$ cat src/rtl/vline_move_sched_if.sv
// Bundle between the frame-tick/load control side and the bank of vertical-line movers.
interface vline_move_sched_if #(
  parameter int unsigned N_LINES = 4
);
  logic               frame_tick;
  logic               load_req;
  logic               run;
  logic [N_LINES-1:0] enable;
  logic [N_LINES-1:0] utc;
  logic [N_LINES-1:0] dtc;
  logic [N_LINES-1:0] up;
  logic [N_LINES-1:0] dw;
  logic [N_LINES-1:0] ld;
  logic [N_LINES-1:0] dir;
  logic               busy;
  logic               overrun;

  modport master (
    output frame_tick, load_req, run, enable, utc, dtc,
    input  up, dw, ld, dir, busy, overrun
  );

  modport slave (
    input  frame_tick, load_req, run, enable, utc, dtc,
    output up, dw, ld, dir, busy, overrun
  );
endinterface

$ cat src/rtl/vline_move_sched.sv
// Round-robin step sequencer for a bank of bouncing vertical-line mover counters.
// Pulses are decided on the edge that enters STEP, so they appear in the STEP cycle itself.
module vline_move_sched #(
  parameter int unsigned N_LINES  = 4,
  parameter int unsigned STEPS    = 2,
  parameter bit          DIR_INIT = 1'b0
) (
  input logic               clk,
  input logic               reset,
  vline_move_sched_if.slave bus
);

  localparam int unsigned IW = (N_LINES > 1) ? $clog2(N_LINES) : 1;
  localparam int unsigned CW = 4;
  localparam logic [IW-1:0] LAST_IDX = IW'(N_LINES - 1);
  localparam logic [CW-1:0] LAST_CNT = CW'(STEPS - 1);

  typedef enum logic [2:0] {
    IDLE,
    LOAD,
    WAIT,
    STEP,
    SETTLE
  } state_t;

  state_t             state, state_n;
  logic [IW-1:0]      idx, idx_n;
  logic [CW-1:0]      step_cnt, step_cnt_n;
  logic [N_LINES-1:0] up_q, up_n;
  logic [N_LINES-1:0] dw_q, dw_n;
  logic [N_LINES-1:0] ld_q, ld_n;
  logic [N_LINES-1:0] dir_q, dir_n;
  logic               busy_q, busy_n;
  logic               overrun_q, overrun_n;
  logic               dir_cur;
  logic               at_end;

  // State and registered outputs
  always_ff @(posedge clk or negedge reset) begin
    if (!reset) begin
      state     <= IDLE;
      idx       <= '0;
      step_cnt  <= '0;
      up_q      <= '0;
      dw_q      <= '0;
      ld_q      <= '0;
      dir_q     <= {N_LINES{DIR_INIT}};
      busy_q    <= 1'b0;
      overrun_q <= 1'b0;
    end else begin
      state     <= state_n;
      idx       <= idx_n;
      step_cnt  <= step_cnt_n;
      up_q      <= up_n;
      dw_q      <= dw_n;
      ld_q      <= ld_n;
      dir_q     <= dir_n;
      busy_q    <= busy_n;
      overrun_q <= overrun_n;
    end
  end

  // Next state and the outputs that go with it
  always_comb begin
    state_n    = state;
    idx_n      = idx;
    step_cnt_n = step_cnt;
    up_n       = '0;
    dw_n       = '0;
    ld_n       = '0;
    dir_n      = dir_q;
    overrun_n  = overrun_q;
    dir_cur    = 1'b0;
    at_end     = 1'b0;

    unique case (state)
      IDLE: begin
        if (bus.load_req) state_n = LOAD;
      end
      LOAD: begin
        state_n = WAIT;
      end
      WAIT: begin
        if (bus.load_req) begin
          state_n = LOAD;
        end else if (bus.frame_tick && bus.run) begin
          state_n    = STEP;
          idx_n      = '0;
          step_cnt_n = '0;
        end
      end
      STEP: begin
        if (bus.frame_tick) overrun_n = 1'b1;
        state_n = bus.load_req ? LOAD : SETTLE;
      end
      SETTLE: begin
        if (bus.frame_tick) overrun_n = 1'b1;
        if (bus.load_req) begin
          state_n = LOAD;
        end else if (idx < LAST_IDX) begin
          idx_n   = idx + IW'(1);
          state_n = STEP;
        end else if (step_cnt < LAST_CNT) begin
          idx_n      = '0;
          step_cnt_n = step_cnt + CW'(1);
          state_n    = STEP;
        end else begin
          state_n = WAIT;
        end
      end
      default: state_n = IDLE;
    endcase

    if (state_n == LOAD) begin
      ld_n      = '1;
      dir_n     = {N_LINES{DIR_INIT}};
      overrun_n = 1'b0;
    end

    // Bounce: reverse at the bound ahead, then step; a line pinned at both bounds stays put
    if (state_n == STEP && bus.enable[idx_n] && !(bus.utc[idx_n] && bus.dtc[idx_n])) begin
      dir_cur = dir_q[idx_n];
      at_end  = dir_cur ? bus.dtc[idx_n] : bus.utc[idx_n];
      if (at_end) dir_cur = ~dir_cur;
      dir_n[idx_n] = dir_cur;
      if (dir_cur) dw_n[idx_n] = 1'b1;
      else         up_n[idx_n] = 1'b1;
    end

    busy_n = (state_n == LOAD) || (state_n == STEP) || (state_n == SETTLE);
  end

  assign bus.up      = up_q;
  assign bus.dw      = dw_q;
  assign bus.ld      = ld_q;
  assign bus.dir     = dir_q;
  assign bus.busy    = busy_q;
  assign bus.overrun = overrun_q;

endmodule

$ cat src/flat_wrapper.sv
// flat-port wrapper written by rule: the top's interface ports become plain ports
module vline_move_sched_flat 
#(
  parameter int unsigned N_LINES  = 4,
  parameter int unsigned STEPS    = 2,
  parameter bit          DIR_INIT = 1'b0
)
  (clk, reset, bus_frame_tick, bus_load_req, bus_run, bus_enable, bus_utc, bus_dtc, bus_up, bus_dw, bus_ld, bus_dir, bus_busy, bus_overrun);
  vline_move_sched_if #(.N_LINES(N_LINES)) bus_i ();
  input logic clk;
  input logic reset;
  input wire logic [$bits(bus_i.frame_tick)-1:0] bus_frame_tick;
  input wire logic [$bits(bus_i.load_req)-1:0] bus_load_req;
  input wire logic [$bits(bus_i.run)-1:0] bus_run;
  input wire logic [$bits(bus_i.enable)-1:0] bus_enable;
  input wire logic [$bits(bus_i.utc)-1:0] bus_utc;
  input wire logic [$bits(bus_i.dtc)-1:0] bus_dtc;
  output wire logic [$bits(bus_i.up)-1:0] bus_up;
  output wire logic [$bits(bus_i.dw)-1:0] bus_dw;
  output wire logic [$bits(bus_i.ld)-1:0] bus_ld;
  output wire logic [$bits(bus_i.dir)-1:0] bus_dir;
  output wire logic [$bits(bus_i.busy)-1:0] bus_busy;
  output wire logic [$bits(bus_i.overrun)-1:0] bus_overrun;
  assign bus_i.frame_tick = bus_frame_tick;
  assign bus_i.load_req = bus_load_req;
  assign bus_i.run = bus_run;
  assign bus_i.enable = bus_enable;
  assign bus_i.utc = bus_utc;
  assign bus_i.dtc = bus_dtc;
  assign bus_up = bus_i.up;
  assign bus_dw = bus_i.dw;
  assign bus_ld = bus_i.ld;
  assign bus_dir = bus_i.dir;
  assign bus_busy = bus_i.busy;
  assign bus_overrun = bus_i.overrun;
  vline_move_sched #(.N_LINES(N_LINES), .STEPS(STEPS), .DIR_INIT(DIR_INIT)) u_core (.clk(clk), .reset(reset), .bus(bus_i));
endmodule
$ cat config.mk
export PLATFORM = asap7
export DESIGN_NAME = vline_move_sched_flat
export DESIGN_NICKNAME = d
export VERILOG_FILES = /design/src/rtl/vline_move_sched_if.sv /design/src/rtl/vline_move_sched.sv /design/src/flat_wrapper.sv
export SDC_FILE = /design/constraint.sdc
export NUM_CORES = 1
export LEC_CHECK = 0
export ABC_CLOCK_PERIOD_IN_PS = 1240
export BUFFER_PORTS_ARGS = -buffer_cell BUFx4_ASAP7_75t_R
export CORE_MARGIN = 1.5
export CORE_UTILIZATION = 50
export CORNER = WC
export DETAILED_ROUTE_END_ITERATION = 12
export HOLD_SLACK_MARGIN = 12.0
export PLACE_DENSITY = 0.77
export SLEW_MARGIN = 0
export SYNTH_ARGS = -nofsm -noshare
export SYNTH_HDL_FRONTEND = slang
export SYNTH_SLANG_ARGS = --single-unit
$ cat constraint.sdc
# times in ps, capacitances in fF
create_clock -name clk -period 1240 [get_ports clk]
set_clock_uncertainty 15 [all_clocks]
set_input_delay 186 -clock clk [delete_from_list [all_inputs] [get_ports clk]]
set_output_delay 186 -clock clk [all_outputs]
set_load 2 [all_outputs]
==> summary.md, run 1 <==
| Metric | Value |
|---|---|
| Critical path required time | `1272 ps` |
| CP cell instances | `INVx1 -> AND4x1 -> AO21x2 -> OA31x2 -> AO32x1 -> OA21x2 -> AO21x2` |
| Grt M3 use | `11.99%` |
| Die height | `9.459 microns` |
| Vias in the first global route | `1462` |
| Area fraction of the dominant cell type after synthesis | `43.61%` |
| PD cells | `2902 nW/um^2` |
| Crit share post-route | `48.17%` |
| Post-DP HPWL | `334.8 microns` |
| Layout area overhead | `23.97%` |
| Setup violators final | `0` |
| # Max-Cap Violations | `0` |
| Routed WL | `410 microns` |
| CTS tree | `built` |
| M4 usage | `1.608%` |
| Startpoint types | `flop` |
| Fmax | `1.674 GHz` |
| Seq/Total Area, Yosys | `43.61%` |
| Std cell rows | `23` |
| Hold Path Class | `flop to flop` |
| Ratio of cells with drive above 1 in the final layout | `37.81%` |
| Ranking of synthesized cells by area | `DFFASRHQNx1, INVx1, AND2x2` |
| Commonest non-fill, non-tap cell in the layout | `BUFx4` |
| CTS resizes | `0` |
| Initial Util | `52.28%` |
| Total number of vias | `1535` |
| Status | `finished clean` |
| DRC violations left | `0` |
| Synth cell types | `35` |
| CTS Hold Bufs | `0` |
| Slew Limit Fails | `0` |
| Worst stage delay on the critical path | `150 ps` |
| H-tree depth | `1` |
| Slew headroom | `58.02%` |
| Fill cells | `222` |
| Setup slack after layout | `642.8 ps` |
| Later-pin clock latency in the skew report | `72 ps` |
| Total CTS buffers | `3` |
| IO Pins | `35` |
| CP Class | `flop to flop` |
| DP Worst Slack | `587.9 ps` |
| Post-Synthesis Cells | `151` |
| Clk buf depth | `2` |
| Most used cell, CP | `AO21x2` |
| Grt peak-use layer | `M3` |
| WP buf/inv | `1` |
| Placed Cells | `244` |
| Diodes inserted | `0` |
| Number of synthesized register bits | `24` |
| Synth Warn # | `1` |
| Final core utilization | `64.82%` |
| Initial DRC Count | `30` |
| GP Congestion | `0.5546` |
| Worst-Margin Slew | `134.3 ps` |
| Final TNS setup | `0 ps` |
| First-pass DRT Iterations | `3` |
| Root buffer cell | `BUFx2` |
| Nets | `220` |
| Global-route wire length before repair | `659 microns` |
| Drt via density | `6.215` |
| Total gr overflow | `0` |
| Worst Path Max Fanout | `12` |
| Crit path DAT | `629 ps` |
| Clock Sinks | `24` |
| DIE AREA | `89.47 sq um` |
| Min Tclk post-route | `597.2 ps` |
| Clock slew at reported path FFs | `55 ps` |
| Non-Filler Instances | `247` |
| Drt wl/cell | `1.660 microns` |
| Hold violation count in the final report | `0` |
| # port buffers | `34` |
| DRT antenna net count | `0` |
| LEAKAGE | `279.6 nW` |
| Critical path capture point type | `flop` |
| Placed Area | `25.65 sq um` |
| Slowest CP cell | `DFFASRHQNx1` |
| Core area | `39.91 sq um` |
| Post-route cell area | `25.86 sq um` |
| Largest net degree at the start of global routing | `25` |
| Most frequent cells in the layout | `BUFx4, INVx1, DFFASRHQNx1, TIEHIx1, AND2x2` |
| Post-Syn Area | `20.86 sq um` |
| Total GRT Usage | `5.738%` |
| RSZ-0062 raised after global routing | `false` |
| Synth area leader | `DFFASRHQNx1` |
| Post-CTS Setup Inserts | `0` |
| Worst VDD drop | `0.0007930 V` |
| Syn_area_per_cell | `0.1382 sq um` |
| Critical path's top delay family | `compound AO/OA/AOI/OAI gates` |
| M2 GRT Util | `11.89%` |
| Die X | `9.459 microns` |
-- through the flow --
step,total power [mW],hold WS (ps)
global placement,0.06724,70.30
CTS,0.07512,70.47
global route,0.07774,74.44
detailed placement,0.06831,72.17
finish,0.07507,70.65
floorplan,0.06206,64.90
-- report_power, final --
| part | total [mW] | switching, mW | internal (mW) |
|---|---|---|---|
| clock network | 0.00692 | 0.00495 | 0.00197 |
| logic | 0.0426 | 0.0217 | 0.0206 |
| registers | 0.0256 | 0.00525 | 0.0203 |
| total | 0.0751 | 0.0319 | 0.0429 |
-- cell usage after synthesis, drive strengths merged --
library cell / number
AOI211: 4
AND3: 5
OA33: 2
AOI21: 4
OA22: 1
OAI21: 5
INV: 31
AO21: 12
AOI22: 1
OR2: 3
OA31: 1
BUF: 10
AND4: 5
OA211: 1
DFFASRHQN: 24
OR4: 1
OR3: 4
OR5: 3
AO32: 3
XOR2: 1
TIEHI: 1
AO222: 1
OA21: 4
AND5: 1
NAND2: 3
AO22: 1
AND2: 12
NOR2: 7
-- sequential cells by signal, indices dropped and copies added (netlist names) --
register / cells
u_core.bus.dir: 4
u_core.bus.dw: 4
u_core.bus.up: 4
u_core.step_cnt: 4
u_core.state: 3
u_core.idx: 2
u_core.bus.busy: 1
u_core.bus.ld: 1
u_core.bus.overrun: 1
-- area by class of cell --
| class | instances | area (sq um) | share of cell area [%] |
|---|---|---|---|
| multi-input cells | 85 | 9.273 | 35.85 |
| flip-flops and latches | 24 | 9.098 | 35.17 |
| repair buffers | 34 | 3.470 | 13.42 |
| inverters | 31 | 1.414 | 5.468 |
| well taps | 46 | 1.341 | 5.186 |
| tie cells | 24 | 1.050 | 4.059 |
| clock buffers | 3 | 0.2187 | 0.8455 |
-- layer usage --
metal  share of wire, %  up-vias  wire (microns)
M3                   51      107             209
M1                    -      584               -
M7                    0        -               0
M2                   35      820             143
M6                    0        0               0
M4                  8.8       24              36
M5                  4.9        0              20
-- worst paths after layout --
check | from | to | slack (ps) | depth (start not counted)
setup / recovery | u_core.state[1] | u_core.bus.dir[2] | 643 | 7
hold / removal | u_core.step_cnt[2] | u_core.step_cnt[2] | 71 | 1
setup reg to reg | u_core.state[1] | u_core.bus.dir[2] | 643 | 7
hold reg to reg | u_core.step_cnt[2] | u_core.step_cnt[2] | 71 | 1
max in group asynchronous | reset | u_core.state[1] | 1075 | 1
min in group asynchronous | reset | u_core.bus.dw[1] | 100 | 1
-- cells by family after synthesis --
group | after synthesis | synth area share, %
AOI/OAI and AO/OA | 40 | 23.41
xor gates and xnor gates | 1 | 0.7687
and+or+nand+nor | 44 | 20.27
buffers and inverters | 41 | 11.74
DFF | 24 | 43.61
other | 1 | 0.2096
Note: power is estimated with default switching activity, not from simulation.
==> run 2: changes to the inputs <==
- ABC_AREA: unset -> 1
- ABC_CLOCK_PERIOD_IN_PS: 1240 -> 602
- PLACE_DENSITY: 0.77 -> 0.76
- clock period: 1240 -> 602 ps (I/O delays scaled with it)
==> run 2 against run 1 <==
Compared with the run above:
- global-route usage shrank 0.25 points
- cell count increased by 36%
- sequential cell count stayed put
- clock power increased by 140%
- fmax grew 0.39%
- sequential share of layout area down 7.5 points
- final area grew 27%
- non-clock buffer count increased by 31
- critical path type unchanged
- critical endpoint is now u_core.bus.dw[2]
==> summary.md, run 2 <==
| Metric | Value |
|---|---|
| Total gr overflow | `0 (unchanged)` |
| Layout area overhead | `33.10%` |
| DRC violations left | `0 (unchanged)` |
| # Max-Cap Violations | `0 (unchanged)` |
| Post-Synthesis Cells | `201 (+33%)` |
| Total GRT Usage | `5.488% (-0.25 points)` |
| Critical path required time | `636 ps (-636 ps)` |
| Critical path's top delay family | `simple AND/OR/NAND/NOR gates` |
| # port buffers | `34 (unchanged)` |
| Die height | `10.02 microns (+6.0%)` |
| Min Tclk post-route | `594.9 ps (-2.332 ps)` |
| Placed Area | `30.50 sq um (+19%)` |
| Crit share post-route | `98.82% (+51 points)` |
| Hold violation count in the final report | `0 (unchanged)` |
| Synth cell types | `21 (-40%)` |
| Reg2reg end | `u_core.bus.dw[2]` |
| Root buffer cell | `BUFx2` |
| WL M4 | `33 microns (-8.3%)` |
| Initial Util | `52.46% (+0.18 points)` |
| GP Congestion | `0.4929 (-11%)` |
| Later-pin clock latency in the skew report | `76 ps (+4 ps)` |
| RSZ-0062 raised after global routing | `true` |
| Hold Slack | `21.87 ps (-48.78 ps)` |
| Hold Path Class | `input pin to asynchronous set/reset pin` |
| R2r startpoint | `u_core.state[0]` |
| Clock Sinks | `24 (unchanged)` |
| Routed WL | `448 microns (+9.3%)` |
| Drt via density | `5.331 (-14%)` |
| WP buf/inv | `3 (+2)` |
| Std cell rows | `25 (+8.7%)` |
| Placed Cells | `308 (+26%)` |
| Total number of vias | `1786 (+16%)` |
| Worst stage delay on the critical path | `127 ps (-23 ps)` |
| Core area | `47.02 sq um (+18%)` |
| Diodes inserted | `0 (unchanged)` |
| Syn_area_per_cell | `0.1227 sq um (-11%)` |
| Synth area leader | `DFFASRHQNx1` |
| Crit path DAT | `629 ps (about the same)` |
| CP cell instances | `NAND2x2 -> NOR2x2 -> NAND2x2 -> AND2x4 -> AOI21x1 -> BUFx6f -> AND2x2 -> OAI21x1 -> NAND2x1 -> NAND2x1 -> OAI21x1 -> BUFx6f -> BUFx3 -> NOR2x1` |
| Final Total Pwr | `0.2142 mW (+190%)` |
| Commonest non-fill, non-tap cell in the layout | `INVx1` |
| CP Class | `flop to flop` |
| PD cells | `6523 nW/um^2 (+120%)` |
| Total CTS buffers | `3 (unchanged)` |
| Commonest cells post-synth | `INVx1, NOR2x1, DFFASRHQNx1` |
| DRT antenna net count | `0 (unchanged)` |
| Post-route cell area | `32.83 sq um (+27%)` |
| First-pass DRT Iterations | `2 (-1)` |
| Clock slew at reported path FFs | `68 ps (+12 ps)` |
| Clk buf depth | `2 (unchanged)` |
| Slowest CP cell | `DFFASRHQNx1` |
| Non-Filler Instances | `335 (+36%)` |
| Ranking of synthesized cells by area | `DFFASRHQNx1, NOR2x1, OAI21x1` |
| Die X | `10.02 microns (+6.0%)` |
| DIE AREA | `100.5 sq um (+12%)` |
| LEAKAGE | `368.3 nW (+32%)` |
| Worst VDD drop | `0.001869 V (+140%)` |
| Critical path capture point type | `flop` |
| Setup slack after layout | `7.083 ps (-635.7 ps)` |
| Most frequent cells in the layout | `INVx1, BUFx4, NOR2x1, DFFASRHQNx1, TIEHIx1` |
| IO Pins | `35 (unchanged)` |
| Reg-to-reg slack, setup | `7 ps (-636 ps)` |
| Synth Warn # | `1 (unchanged)` |
| Setup violators final | `0 (unchanged)` |
| Slew headroom | `63.68% (+5.7 points)` |
| Async S/R FF share, synth | `100.0% (unchanged)` |
| Ratio of cells with drive above 1 in the final layout | `32.98% (-4.8 points)` |
| Vias in the first global route | `1633 (+12%)` |
| Largest net degree at the start of global routing | `25 (unchanged)` |
| Main synth FF type | `DFFASRHQNx1` |
| CTS tree | `built` |
| H-tree depth | `1 (unchanged)` |
| DRT M2 WL | `180 microns (+26%)` |
| Post-DP HPWL | `348.7 microns (+4.2%)` |
| Fmax | `1.681 GHz (+0.39%)` |
| M3 routed WL | `215 microns (+2.9%)` |
| Nets | `303 (+38%)` |
| DP Worst Slack | `-22.06 ps (-609.9 ps)` |
| Number of synthesized register bits | `24 (unchanged)` |
| Worst Path Max Fanout | `15 (+3)` |
| Status | `finished clean` |
| Seq/Total Area, Yosys | `36.88% (-6.7 points)` |
| Slew Limit Fails | `0 (unchanged)` |
| Startpoint types | `flop` |
| Initial DRC Count | `19 (-37%)` |
| Global-route wire length before repair | `711 microns (+7.9%)` |
| Drt wl/cell | `1.337 microns (-19%)` |
| Worst-Margin Slew | `116.2 ps (-18.11 ps)` |
| Post-Syn Area | `24.67 sq um (+18%)` |
| Reg2reg path depth | `14 (+7)` |
| Area fraction of the dominant cell type after synthesis | `36.88% (-6.7 points)` |
| Count leader, synth | `INVx1` |
[run 2: cell count changes after synthesis, sizes merged, moves of 5 or more]
cell	change
AND4	-5
AO21	-5
INV	+13
OAI21	+16
NOR2	+25
NAND2	+25
AOI21	+7
[run 2: what timing repair did]
item / CTS / global route
endpoints found under the setup margin: 9 / 12
pin swaps: 2 / 9
hold buffers: 1 / 0
setup buffers: 5 / 17
cloned: 0 / 0
resized for setup: 0 / 5
hold endpoints to repair: 24 / 0
[run 2: kinds of logic after synthesis]
group           Yosys count  share of synthesized area (%)
compound gates           45                          20.69
buf+inv                  52                          11.29
flops                    24                          36.88
other cells               1                         0.1773
simple gates             79                          30.97
[run 2: area by class of cell]
type	instances	area, sq um
fill	272	14.19
multi-input combinational	124	12.86
sequential	24	9.098
timing repair buffer	65	6.124
inverter	44	1.954
tap	50	1.458
tie	24	1.050
clock buffer	3	0.2187
clock inverter	1	0.07290
[run 2: metrics by stage]
stage	setup TNS, ps	util [%]
after detailed placement	-86.24	64.87
after global placement	-51.47	64.87
after floorplan	0	-
after CTS	0	66.64
final	0	69.83
after global routing	-20.59	69.83
[run 2: worst max path at each step]
stage                     slack (ps)             from  cells after the start               end
after floorplan                    1  u_core.state[0]                     11  u_core.bus.up[0]
after global placement           -13  u_core.state[0]                     12  u_core.bus.up[3]
after detailed placement         -22  u_core.state[0]                     12  u_core.bus.up[2]
after CTS                          4  u_core.state[0]                     14  u_core.bus.dw[2]
after global routing             -12  u_core.state[0]                     14  u_core.bus.dw[2]
final                              7  u_core.state[0]                     14  u_core.bus.dw[2]
[run 2: power breakdown]
group	internal [mW]	switching, mW
logic	0.0639	0.0839
registers	0.0410	0.00853
clock network	0.00467	0.0118
[run 2: routing by layer]
layer  share of wire (%)  track usage (%)  vias up
M7                     0                0        -
M6                     0                0        0
M5                   4.0            2.393        0
M4                   7.4            1.135       17
M3                    48            10.70       92
M2                    40            12.49      929
M1                     -                -      748
==> run 3: changes to the inputs <==
- MAX_ROUTING_LAYER: unset -> M5
- SETUP_SLACK_MARGIN: unset -> 50.0
==> run 3 against run 2 <==
Compared with the run above:
- sequential share of layout area down 1.1 points
- power up 10%
- final area up 4.3%
- first-iteration DRC count down 5.3%
- via count up 4.3%
==> summary.md, run 3 (same netlist as run 2, synthesis figures left out) <==
| Metric | Value |
|---|---|
| Final core utilization | `72.81% (+3.0 points)` |
| WL M4 | `27 microns (-18%)` |
| Slew Limit Fails | `0 (unchanged)` |
| Die X | `10.02 microns (unchanged)` |
| Status | `finished clean` |
| Min Tclk post-route | `582.6 ps (-12.30 ps)` |
| Root buffer cell | `BUFx2` |
| Clock slew at reported path FFs | `62 ps (-6 ps)` |
| Die height | `10.02 microns (unchanged)` |
| First-pass DRT Iterations | `3 (+1)` |
| Later-pin clock latency in the skew report | `72 ps (-3 ps)` |
| Layout area overhead | `38.77%` |
| Commonest non-fill, non-tap cell in the layout | `INVx1` |
| DRC violations left | `0 (unchanged)` |
| Slew headroom | `63.46% (-0.22 points)` |
| Hold Path Class | `input pin to asynchronous set/reset pin` |
| PD cells | `6906 nW/um^2 (+5.9%)` |
| # Max-Cap Violations | `0 (unchanged)` |
| Global-route wire length before repair | `805 microns (+13%)` |
| Fmax | `1.716 GHz (+2.1%)` |
| IO Pins | `35 (unchanged)` |
| Core area | `47.02 sq um (unchanged)` |
| Total CTS buffers | `3 (unchanged)` |
| Vias in the first global route | `1864 (+14%)` |
| Startpoint types | `flop` |
| Crit share post-route | `96.78% (-2.0 points)` |
| Drt wl/cell | `1.334 microns (-0.23%)` |
| Non-Filler Instances | `344 (+2.7%)` |
| Routed WL | `459 microns (+2.5%)` |
| Hold Slack | `24.21 ps (+2.347 ps)` |
| Initial Util | `52.46% (unchanged)` |
| RSZ-0062 raised after global routing | `true` |
| Final Total Pwr | `0.2364 mW (+10%)` |
| Largest net degree at the start of global routing | `25 (unchanged)` |
| Diodes inserted | `0 (unchanged)` |
| Final TNS setup | `0 ps (unchanged)` |
| Worst Path Max Fanout | `6 (-9)` |
| Post-DP HPWL | `345.4 microns (-0.95%)` |
| Clock Sinks | `24 (unchanged)` |
| Hold violation count in the final report | `0 (unchanged)` |
| Placed Cells | `309 (+0.32%)` |
| Crit path DAT | `614 ps (-15 ps)` |
| H-tree depth | `1 (unchanged)` |
| Worst VDD drop | `0.001893 V (+1.3%)` |
| LEAKAGE | `391.1 nW (+6.2%)` |
| Most frequent cells in the layout | `INVx1, BUFx4, NOR2x1, BUFx2` |
| Clk buf depth | `2 (unchanged)` |
| DRT antenna net count | `0 (unchanged)` |
| M3 routed WL | `218 microns (+1.4%)` |
| Critical path capture point type | `flop` |
| Setup violators final | `0 (unchanged)` |
| Ratio of cells with drive above 1 in the final layout | `36.73% (+3.8 points)` |
| DRT M2 WL | `192 microns (+6.7%)` |
| CP cell instances | `NAND2x2 -> NOR2x2 -> NAND2x2 -> OA21x2 -> INVx2 -> AOI21x1 -> AO21x1 -> NAND2x1 -> NAND2x1 -> OAI21x1 -> BUFx3 -> NOR2x1` |
| Drt via density | `5.413 (+1.5%)` |
| Critical path required time | `633 ps (-3 ps)` |
| CP Class | `flop to flop` |
| Total GRT Usage | `7.857% (+2.4 points)` |
| DIE AREA | `100.5 sq um (unchanged)` |
| Worst stage delay on the critical path | `126 ps (about the same)` |
| Nets | `312 (+3.0%)` |
| Worst-Margin Slew | `116.9 ps (+0.6994 ps)` |
| GP Congestion | `0.5325 (+8.0%)` |
| Total number of vias | `1862 (+4.3%)` |
| Std cell rows | `25 (unchanged)` |
| Total gr overflow | `0 (unchanged)` |
| # port buffers | `34 (unchanged)` |
| CTS tree | `built` |
| Initial DRC Count | `18 (-1)` |
| Slowest CP cell | `DFFASRHQNx1` |
==> run 3: changes by cell type in the layout (fill, tap and decap cells not counted) <==
cell | previous run | this run
NOR2x1 | 31 | 30
BUFx12f | 0 | 1
NAND2x2 | 6 | 10
INVx3 | 1 | 0
BUFx4f | 0 | 1
BUFx2 | 23 | 25
INVx1 | 42 | 41
INVx2 | 2 | 3
OAI21x1 | 21 | 22
NAND2x1 | 22 | 18
BUFx8 | 0 | 1
NOR2x2 | 1 | 2
BUFx3 | 7 | 11
==> run 3: through the flow <==
stage	setup slack (ps)	instance area, sq um
2_1_floorplan	4.752	25.68
3_3_place_gp	-16.36	30.57
3_5_place_dp	-23.47	30.57
4_1_cts	21.96	33.53
5_1_grt	-3.458	34.23
6_report	19.38	34.23
==> run 3: power breakdown <==
group | total, mW | switching, mW | internal [mW]
clock | 0.0192 | 0.0108 | 0.00840
combinational | 0.168 | 0.0910 | 0.0764
sequential | 0.0494 | 0.00841 | 0.0410
total | 0.236 | 0.110 | 0.126
==> run 3: layout make-up <==
class | instances | area, sq um
Clock buffer | 4 | 0.3937
Fill cell | 241 | 12.79
Inverter | 44 | 1.968
Multi-Input combinational cell | 125 | 13.27
Sequential cell | 24 | 9.098
Tap cell | 50 | 1.458
Tie cell | 24 | 1.050
Timing Repair Buffer | 73 | 6.998
==> run 3: what timing repair did <==
item	CTS	global route
gates cloned	1	0
pin swaps	16	15
hold buffers	1	0
endpoints found under the setup margin	12	12
setup buffers	25	4
endpoints found under the hold margin	24	0
gates resized for setup	10	12
==> run 3: worst paths after layout <==
| check | startpoint | to | slack (ps) | cells after the start |
|---|---|---|---|---|
| max in group asynchronous | reset | u_core.state[1] | 510 | 2 |
| min in group clk | bus_frame_tick | u_core.bus.overrun | 31 | 3 |
| setup / recovery | u_core.state[0] | u_core.bus.dw[3] | 19 | 12 |
| setup reg to reg | u_core.state[0] | u_core.bus.dw[3] | 19 | 12 |
| hold reg to reg | u_core.step_cnt[2] | u_core.step_cnt[2] | 67 | 1 |
| hold / removal | reset | u_core.bus.dw[1] | 24 | 2 |
==> run 3: worst max-delay path, delay by kind of cell (launching register included) <==
kind / cells / cell delay, ps
and+or+nand+nor: 6 / 178
AOI/OAI and AO/OA: 4 / 177
DFF: 1 / 126
buffers and inverters: 2 / 57
==> run 3: per-layer routing <==
metal	global-route usage, %	part of all wire, %
M7	-	0
M3	11.85	47
M4	0.7705	5.9
M2	14.40	42
M5	2.267	4.4
M6	-	0
